[src/rtl/mem_bus_arbiter.sv]
// -----------------------------------------------------------------------------
// mem_bus_arbiter
//
// Round-robin arbiter for the shared memory-subsystem bus. Four masters
// (dcache, system-controller read master, icache, DMA) request the bus. At
// most one of them holds a registered one-hot grant at any time. A granted
// master signals that it has taken the bus by raising its busy line. It keeps
// the bus for as long as busy stays high.
//
// A watchdog revokes a grant that is not accepted within GNT_TIMEOUT cycles.
// Every change of owner passes through a one-cycle RELEASE state with
// grant = 0, which gives the bus a turnaround cycle.
//
// Parameters:
//   GNT_TIMEOUT  cycles a granted master may take to raise busy (1..2^CNTW-1)
//   CNTW         watchdog counter width
//
// Ports:
//   clk           system clock; all state changes on the rising edge
//   reset         synchronous, active-high
//   req[3:0]      bus request per master: [0] dcache, [1] sys, [2] icache,
//                 [3] dma
//   busy[3:0]     master i drives the bus while busy[i] = 1
//   grant[3:0]    registered one-hot grant; all zero when there is no owner
//   owner[1:0]    registered index of the current or last granted master
//   bus_busy      combinational OR of busy[3:0]
//   bus_idle      registered; 1 only while the arbiter is in IDLE
//   timeout       registered one-cycle pulse when the watchdog revokes a grant
//   protocol_err  registered one-cycle pulse after a cycle in which a master
//                 without the grant drove busy
// -----------------------------------------------------------------------------
module mem_bus_arbiter #(
    parameter int GNT_TIMEOUT = 16,
    parameter int CNTW        = 5
) (
    input  logic       clk,
    input  logic       reset,
    input  logic [3:0] req,
    input  logic [3:0] busy,
    output logic [3:0] grant,
    output logic [1:0] owner,
    output logic       bus_busy,
    output logic       bus_idle,
    output logic       timeout,
    output logic       protocol_err
);

    typedef enum logic [1:0] {
        IDLE    = 2'd0,
        GRANT   = 2'd1,
        OWNED   = 2'd2,
        RELEASE = 2'd3
    } state_t;

    // Count value reached on the last cycle a grant may remain unaccepted.
    localparam logic [CNTW-1:0] CNT_LAST = CNTW'(GNT_TIMEOUT - 1);

    state_t          state_q, state_d;
    logic [3:0]      grant_q, grant_d;
    logic [1:0]      owner_q, owner_d;
    logic [1:0]      last_q, last_d;
    logic [CNTW-1:0] cnt_q, cnt_d;
    logic            bus_idle_q, bus_idle_d;
    logic            timeout_q, timeout_d;
    logic            perr_q, perr_d;

    logic [1:0]      rr_ptr;
    logic [1:0]      win;

    // Scans ptr+1, ptr+2, ptr+3 and then ptr itself (modulo 4). It returns
    // the first index whose request bit is set. The master at ptr therefore
    // has the lowest priority. When no bit is set the result is not used.
    function automatic logic [1:0] pick_winner(input logic [3:0] r,
                                               input logic [1:0] ptr);
        logic [1:0] idx;
        logic       found;
        logic [1:0] sel;
        sel   = ptr;
        found = 1'b0;
        for (int k = 1; k <= 4; k++) begin
            idx = ptr + 2'(k);
            if (!found && r[idx]) begin
                sel   = idx;
                found = 1'b1;
            end
        end
        return sel;
    endfunction

    function automatic logic [3:0] onehot(input logic [1:0] idx);
        return 4'b0001 << idx;
    endfunction

    // In RELEASE the pointer update and the next grant happen on the same
    // edge. The winner is therefore taken from the master that is leaving,
    // which is the value last is about to receive.
    always_comb begin
        rr_ptr = (state_q == RELEASE) ? owner_q : last_q;
        win    = pick_winner(req, rr_ptr);
    end

    always_comb begin
        state_d   = state_q;
        grant_d   = grant_q;
        owner_d   = owner_q;
        last_d    = last_q;
        cnt_d     = cnt_q;
        timeout_d = 1'b0;
        // A busy line from a master that does not hold the grant is only
        // reported. It has no effect on arbitration.
        perr_d    = |(busy & ~grant_q);

        case (state_q)
            IDLE: begin
                if (|req) begin
                    state_d = GRANT;
                    grant_d = onehot(win);
                    owner_d = win;
                    cnt_d   = '0;
                end
            end

            GRANT: begin
                // Priority: acceptance, then abandonment, then watchdog expiry.
                // If busy rises on the expiry cycle, the grant counts as
                // accepted.
                if (busy[owner_q]) begin
                    state_d = OWNED;
                end else if (!req[owner_q]) begin
                    state_d = RELEASE;
                    grant_d = '0;
                end else if (cnt_q == CNT_LAST) begin
                    state_d   = RELEASE;
                    grant_d   = '0;
                    timeout_d = 1'b1;
                end else begin
                    cnt_d = cnt_q + CNTW'(1);
                end
            end

            OWNED: begin
                // The owner keeps the bus as long as it wants to. There is no
                // preemption and no hold limit.
                if (!busy[owner_q]) begin
                    state_d = RELEASE;
                    grant_d = '0;
                end
            end

            RELEASE: begin
                last_d = owner_q;
                if (|req) begin
                    state_d = GRANT;
                    grant_d = onehot(win);
                    owner_d = win;
                    cnt_d   = '0;
                end else begin
                    state_d = IDLE;
                    grant_d = '0;
                end
            end

            default: begin
                state_d = IDLE;
                grant_d = '0;
            end
        endcase

        bus_idle_d = (state_d == IDLE);
    end

    // Reset clears every register, including owner and grant. This makes a
    // master that is mid-transfer lose the bus on the next cycle.
    always_ff @(posedge clk) begin
        if (reset) begin
            state_q    <= IDLE;
            grant_q    <= '0;
            owner_q    <= 2'd0;
            last_q     <= 2'd3;
            cnt_q      <= '0;
            bus_idle_q <= 1'b1;
            timeout_q  <= 1'b0;
            perr_q     <= 1'b0;
        end else begin
            state_q    <= state_d;
            grant_q    <= grant_d;
            owner_q    <= owner_d;
            last_q     <= last_d;
            cnt_q      <= cnt_d;
            bus_idle_q <= bus_idle_d;
            timeout_q  <= timeout_d;
            perr_q     <= perr_d;
        end
    end

    assign grant        = grant_q;
    assign owner        = owner_q;
    assign bus_idle     = bus_idle_q;
    assign timeout      = timeout_q;
    assign protocol_err = perr_q;
    assign bus_busy     = |busy;

    // Safety properties of the grant output.
    a_grant_onehot0 : assert property (@(posedge clk) $onehot0(grant_q));
    a_cnt_bounded   : assert property (@(posedge clk) cnt_q <= CNT_LAST);
    a_no_back2back  : assert property (@(posedge clk)
        ((grant_q != 4'b0) && ($past(grant_q) != 4'b0)) |-> (grant_q == $past(grant_q)));

endmodule

[config.mk]
export PLATFORM = asap7
export DESIGN_NAME = mem_bus_arbiter
export DESIGN_NICKNAME = d
export VERILOG_FILES = /design/src/rtl/mem_bus_arbiter.sv
export SDC_FILE = /design/constraint.sdc
export NUM_CORES = 1
export LEC_CHECK = 0
export BUFFER_PORTS_ARGS = -buffer_cell BUFx2_ASAP7_75t_R
export CELL_PAD_IN_SITES_DETAIL_PLACEMENT = 0
export CELL_PAD_IN_SITES_GLOBAL_PLACEMENT = 1
export CORE_AREA = 1 1 7.4 7.6
export CORNER = BC
export CTS_CLUSTER_SIZE = 8
export DETAILED_ROUTE_END_ITERATION = 7
export DIE_AREA = 0 0 8.4 8.6
export PLACE_DENSITY_LB_ADDON = 0.15
export SLEW_MARGIN = 25
export SYNTH_ARGS = -nofsm -noshare
export SYNTH_HDL_FRONTEND = slang
export SYNTH_SLANG_ARGS = --single-unit
[constraint.sdc]
# times in ps, capacitances in fF
create_clock -name clk -period 245 [get_ports clk]
set_clock_uncertainty 10 [all_clocks]
set_input_delay 36.75 -clock clk [delete_from_list [all_inputs] [get_ports clk]]
set_output_delay 36.75 -clock clk [all_outputs]
set_load 5 [all_outputs]
# Yosys cells after proc, flatten, opt, wreduce, memory -nomap -nowiden
# Cells that the tools add are included.
# Widths: inputs -> output; s select.
totals:
  register_bits: 18
  out_inout_bits: 10
  word_cells: 90
classes:
  addsub: 4
  n_lt_le_gt_ge: 5
  n_eq_ne: 11
  shifts: 1
  n_mux: 40
  n_bitwise: 4
  n_reduce_logical: 17
op_table:
  columns: ["op", "n"]
  rows:
  - ["$mux 4", 6]
  - ["$mux 2", 10]
  - ["$mux 5", 4]
  - ["$pmux 4 s4", 1]
  - ["$reduce_or 4->1", 4]
  - ["$lt 2x3->1 const B", 5]
  - ["$bmux 1 s2", 6]
  - ["$mux 1", 11]
  - ["$ne 2x2->1 const B", 5]
  - ["$pmux 5 s2", 1]
  - ["$pmux 2 s4", 1]
  - ["$add 5x1->5 const B", 1]
  - ["$eq 5x4->1 const B", 1]
  - ["$reduce_and 5->1", 1]
  - ["$add 2x2->2 const B", 2]
  - ["$and 4x4->4", 1]
  - ["$eq 2x2->1 const B", 2]
  - ["$logic_not 2->1", 2]
  - ["$not 4->4", 1]
  - ["$reduce_and 4->1", 1]
  - ["$shl 1x2->4 const A", 1]
  - ["$logic_and 1x1->1", 3]
  - ["$logic_not 1->1", 3]
  - ["$ne 3x3->1 const B", 1]
  - ["7 further kinds", 8]

# Longest topological paths before layout
# Gate-level depths: netlist (run 1).
logic_depth:
  word_depth: 18
  ltp_mapped: 7
  depth_no_buf: 6

# Worst setup path after synthesis (run 1)
# OpenSTA, ideal clock, no wires.
synth_timing:
  path_kind: "register to register"
  from: "reg owner_q[0], in the netlist owner[0]"
  to: "reg cnt_q[2]"
  setup_time_ps: 15.4
  t_arrival_ps: 203.0
  required_ps: 219.6
  setup_slack_ps: 16.7
  stages_incl_launch_ff: 7
  n_path_buf: 0
  cell_sequence: "DFFHQNx1 INVx2 OA211x2 OR5x1 AO32x2 OAI21x1 AND4x2"
synth_via:
  elab_chain_cells: 4
synth_lines:
  columns: ["item", "line_no", "source"]
  rows:
  - ["from (decl)", "60", "logic [1:0] owner_q, owner_d;"]
  - ["from (signal assigned)", "187", "owner_q <= owner_d;"]
  - ["$bmux 1 s2 (on tied branches)", "129, 127", null]
  - ["$mux 1 (on tied branches)", "129, 127", null]
  - ["$ne 2x2->1 (no line)", null, null]
  - ["$reduce_and 5->1 (no line) *", null, null]
  - ["to (signal assigned)", "189", "cnt_q <= cnt_d;"]
  - ["to (decl)", "62", "logic [CNTW-1:0] cnt_q, cnt_d;"]
# Mark *: on every way between the ends. The rest lies on a longest branch, timed or not. The select of a mux whose other input is x is not followed.
# A chain may end at the register's enable or synchronous reset.

# Worst setup path after layout (run 1)
layout_timing:
  from: "reg owner_q[1], in the netlist owner[1]"
  to: "reg cnt_q[2]"
# Same word-level chain as after synthesis.

==> impl_metrics.toml, run 1 <==
[floorplanning]
dieArea_um2 = 72.2
die_w_um = 8.40
io-pin-count = 20
rows = 24
core-area_um2 = 41.3
fp.dieH_um = 8.60
start_util_pct = 37.9

[power]
power_frac_seq_pct = 32.4
power_leakage_nw = 10.9
power_density_mw_per_mm2 = 31400
p_clk_share_pct = 11.0
peakVddDrop_mv = 5.29
combPwrFrac_pct = 56.7
netSwitchingFraction_pct = 43.8
intPower_mw = 0.327
p_switching_mw = 0.255

[place]
postPlaceCellArea_um2 = 18.2
place.port_buffers = 19
hpwl_um = 236
gp_congestion = 0.484

[clock_tree]
insertion_delay_ps = 34
cts_tree = "done"
cts.clk_slew.worst_paths_ps = 25
cts_resized = 0
root_buffer = "BUFx2"
hold_buffers = 0
cts_setup_buffers = 0
cts.sinks = 18
htree_levels = 1
cts_buffer_depth = 2
cts_buffers = 3

[route]
drtAntennaViolNets = 0
drcViolationCount = 0
via_count = 1171
wl_per_cell_um = 1.48
drt-m2-wl_um = 127
wl_um = 296
vias_per_cell = 5.86
drt_iter0_drc = 20
m4WireLength_um = 26
wl_m3_um = 133
dr.pass1.iters = 4

[layout]
final_nets = 163
final_util_pct = 44.8
stdcell_area_um2 = 18.5
area_growth_pct = 18.2
multi_input_area_um2 = 9.13
regArea_um2 = 5.25
final_layout_size_suffix_gt1_share_pct = 34.2
diodes = 0
fill_cells = 232
final_common_cell = "BUFx2"
layout_common_cells = "BUFx2, INVx1, DFFHQNx1"

[worst_setup_path]
endpoint_kind = "register"
r2r_start = "owner[1]"
crit_arrival_ps = 242
critical_path.max_fanout = 6
ff2ff_setup_slack_ps = 20
crit_path_end = "cnt_q[2]"
startpoint_type = "register"
rr_endpoint = "cnt_q[2]"
crit_start = "owner[1]"
timing_worst_setup_path_type = "reg -> reg"
rr_worst_depth = 7
required_ps = 262

[logic_synthesis]
synthSimpleGateAreaFrac_pct = 30.4
synth_nets = 142
yosys.area_share.xor_xnor_pct = 1.02
synth.avg_cell_area_um2 = 0.119
synth_cell_types = 28
synth_cells = 132
synth_comb_area_leader = "simple AND/OR/NAND/NOR gates"
yosys.area_share.adder_pct = 0
yosysSeqAreaShare_pct = 33.5
ys_warn_count = 1
ys_seq_elements = 18
syn_area_um2 = 15.7
synth-compound-area-share_pct = 26.8

[hold_path]
min_path_type = "in -> reg"

[timing]
maxSlewViolCount = 0
setup_viol = 0
fmax_mhz = 4450
slew_headroom_pct = 80.0
grt_setup_unrepaired = "false"
finalHoldViolations = 0
min_period_over_period_pct = 91.8
worst_slew_pin_slew_ps = 64.1
timing.final.crit_period_ps = 225
fin_tns_setup_ps = 0

[flow_run]
max_cap_violations = 0

[run_status]
status = "finished, final reports clean"

[global_routing]
grt_pass1_vias = 1105
grt_pass1_wl_um = 499
grt_overflow_total = 0
track_usage_pct = 5.38
grt_max_degree = 12
[worst min-delay path by stage]
| stage | depth (start not counted) | slack (ps) | startpoint | to |
|---|---|---|---|---|
| 2_1_floorplan | 1 | 25 | cnt_q[3] | cnt_q[3] |
| 3_3_place_gp | 1 | 26 | cnt_q[3] | cnt_q[3] |
| 3_5_place_dp | 1 | 26 | cnt_q[3] | cnt_q[3] |
| 4_1_cts | 2 | 4 | reset | grant[1] |
| 5_1_grt | 2 | 4 | reset | grant[1] |
| 6_report | 2 | 5 | reset | grant[0] |
[layer usage]
metal	vias up	track usage (%)	share of wire (%)
M7	-	0	0
M6	0	0	0
M5	2	1.81	2.7
M4	9	1.95	8.8
M3	52	9.81	45
M2	615	12.7	43
M1	493	-	-
[stage by stage]
step	cells	power (mW)	hold WS, ps	setup WS, ps
floorplan	132	0.482	25.1	16.7
global placement	196	0.523	26.3	19.3
detailed placement	196	0.523	26.4	20.1
CTS	200	0.585	4.49	20.3
global route	200	0.604	4.03	13.0
finish	200	0.582	4.57	20.0
[worst max-delay path: stages, from the launching register on]
cell,delay [ps]
DFFHQNx1,58
BUFx3,25
NAND2x1,7
OA211x2,30
NOR2x1,14
AO32x2,28
OR3x1,18
AND4x2,26
[logic make-up (layout without fill, tap and decap cells)]
family,count (synthesis),after routing
xor gates and xnor gates,1,1
AOI/OAI and AO/OA,38,38
and+or+nand+nor,51,51
buffers and inverters,24,44
DFF,18,18
[registers in the layout, summed over array words and instances (netlist names)]
register      count
cnt_q             5
grant             4
last_q            2
owner             2
state_q           2
bus_idle          1
protocol_err      1
timeout           1
[synthesized netlist by cell type]
library cell,count,area share [%]
DFFHQNx1,18,34
INVx1,18,5.0
NOR2x1,14,7.8
AO21x1,10,5.6
NAND2x1,9,5.0
OA21x2,7,4.6
OR3x1,7,3.9
AOI21x1,6,4.5
OA211x2,6,4.5
OR2x2,5,2.8
BUFx2,4,1.9
AND2x2,3,1.7
OAI21x1,3,2.2
OR4x1,3,2.0
AND3x1,2,1.1
AND4x1,2,1.3
AND5x1,2,1.5
AO22x1,2,1.7
NAND2x2,2,1.9
AND4x2,1,0.74
AO221x1,1,0.93
AO32x2,1,0.84
AOI211x1,1,1.1
AOI22x1,1,0.93
BUFx6f,1,0.93
INVx2,1,0.37
OR5x1,1,0.74
XNOR2x2,1,1.0
[power groups by stage]
stage               Combinational [mW]  Sequential [mW]  Clock (mW)
global route                     0.345            0.192      0.0682
finish                           0.330            0.189      0.0638
global placement                 0.330            0.193           0
floorplan                        0.304            0.177           0
CTS                              0.331            0.189      0.0654
detailed placement               0.329            0.194           0
[final cells by class]
type / instances / area share, %
multi-input cells: 90 / 49.3
flip-flops and latches: 18 / 28.3
repair buffers: 21 / 8.43
well taps: 48 / 7.56
inverters: 19 / 4.57
clock buffers: 4 / 1.81
Note: power is estimated with default switching activity, not from simulation.
==> inputs of run 2 (changes only) <==
Settings changed: CORE_AREA 1 1 7.4 7.6 to 1 1 5.9 9.6, DIE_AREA 0 0 8.4 8.6 to 0 0 6.9 10.6.
Clock period 245 ps to 270 ps, I/O delays scaled along.
==> run 2 against run 1 <==
Net effect:
- first-iteration DRC count is 45% higher
- register-to-register slack better by 12 ps
- critical path depth is 1 lower
- hold slack better by 5.9 ps
- core utilization is 0.96 points higher
- combinational power is 12% lower
- worst setup slack better by 12 ps
- clock-buffer cell count is 1 lower
- final cell count is 5.5% higher
- non-clock buffer count is 2 lower
- sequential cell count stayed put
- critical path type unchanged
- critical endpoint is now cnt_q[3]
- largest cell class unchanged
==> impl_metrics.toml, run 2 (same netlist as run 1, synthesis figures left out) <==
[worst_setup_path]
path_delay_family = "compound AO/OA/AOI/OAI gates"
timing_worst_setup_path_type = "reg -> reg"
slowest_delay_ps = 70
path_cells = "NAND2x1, OA211x2, OR5x1, AO32x2, OR3x1, AOI21x1"
cp.buffers_inverters = 0
endpoint_kind = "register"
required_ps = 284
startpoint_type = "register"
critical_path.max_fanout = 11
crit_arrival_ps = 252
critPathSlowestCell = "DFFHQNx1"

[clock_tree]
cts_resized = 0
cts_setup_buffers = 0
root_buffer = "BUFx2"
cts_buffers = 3
htree_levels = 1
cts.sinks = 18
cts.clk_slew.worst_paths_ps = 23
insertion_delay_ps = 33
hold_buffers = 0
cts_tree = "done"
cts_buffer_depth = 2

[route]
drt_iter0_drc = 29
via_count = 1200
drcViolationCount = 0
dr.pass1.iters = 2
wl_um = 327
vias_per_cell = 5.69
drtAntennaViolNets = 0
wl_per_cell_um = 1.55

[run_status]
status = "finished, final reports clean"

[flow_run]
max_cap_violations = 0

[global_routing]
grt_pass1_vias = 1204
m3_usage_pct = 13.6
grt_pass1_wl_um = 532
grt_busiest_layer = "M3"
grt_overflow_total = 0
track_usage_pct = 5.67
grt_util_m2_pct = 9.74
grt_util_m4_pct = 0.946
grt_max_degree = 12

[power]
power_leakage_nw = 10.6
power_density_mw_per_mm2 = 27600
fin_total_pwr_mw = 0.513
peakVddDrop_mv = 8.06

[place]
hpwl_um = 269
gp_congestion = 0.499
place.port_buffers = 19

[timing]
setup_viol = 0
grt_setup_unrepaired = "false"
fin_tns_setup_ps = 0
fmax_mhz = 4200
slew_headroom_pct = 77.2
finalHoldViolations = 0
hold_ws_ps = 10.5
timing.final.crit_period_ps = 238
maxSlewViolCount = 0
worst_slew_pin_slew_ps = 73.0
min_period_over_period_pct = 88.2

[layout]
final_nets = 161
final_layout_size_suffix_gt1_share_pct = 32.9
area_growth_pct = 19.0
final_common_cell = "BUFx2"
layout_common_cells = "BUFx2, INVx1, DFFHQNx1"
fill_cells = 254
largest_reg_flops = 5
regMostFlops = "cnt_q"
diodes = 0

[floorplanning]
core-area_um2 = 40.7
fp.dieH_um = 10.6
dieArea_um2 = 73.1
die_w_um = 6.90
rows = 31
start_util_pct = 38.5
io-pin-count = 20

[hold_path]
min_path_type = "in -> reg"
[run 2: changes by cell type in the layout (fill, tap and decap cells not counted), sizes merged]
cell	previous run	this run
BUF	25	22
[run 2: metal layers]
| metal | wire [um] | vias up |
|---|---|---|
| M4 | 17 | 19 |
| M2 | 102 | 647 |
| M7 | 0 | - |
| M1 | - | 488 |
| M3 | 189 | 46 |
| M6 | 0 | 0 |
| M5 | 17 | 0 |
[run 2: where the power goes]
group	internal [mW]	total, mW	switching [mW]
Clock	0.0152	0.0462	0.0309
Sequential	0.141	0.178	0.0377
Combinational	0.127	0.289	0.162
[run 2: worst paths after layout]
check / slack, ps / end / depth (start not counted) / from
setup / recovery: 32 / cnt_q[3] / 6 / owner[1]
hold / removal: 10 / grant[0] / 2 / reset
setup reg to reg: 32 / cnt_q[3] / 6 / owner[1]
hold reg to reg: 28 / cnt_q[3] / 1 / cnt_q[3]
[run 2: worst reg2reg max path: stages (launching register included)]
cell and delay [ps]:
DFFHQNx1 70, NAND2x1 9, OA211x2 30, OR5x1 37, AO32x2 35, OR3x1 27
AOI21x1 11
[run 2: layout make-up]
type                       count  area, um^2  area share [%]
multi-input combinational     90        9.13            49.0
sequential                    18        5.25            28.2
tap                           62        1.81            9.70
timing repair buffer          19        1.39            7.43
inverter                      19       0.846            4.54
clock buffer                   3       0.219            1.17
[run 2: per-stage QoR]
| stage | utilization [%] | cells | instance area (um^2) | setup WS, ps |
|---|---|---|---|---|
| floorplan | - | 132 | 15.7 | 41.7 |
| global placement | 45.3 | 208 | 18.4 | 36.4 |
| detailed placement | 45.3 | 208 | 18.4 | 33.4 |
| CTS | 45.8 | 211 | 18.6 | 32.0 |
| global route | 45.8 | 211 | 18.6 | 27.4 |
| finish | 45.8 | 211 | 18.6 | 31.9 |
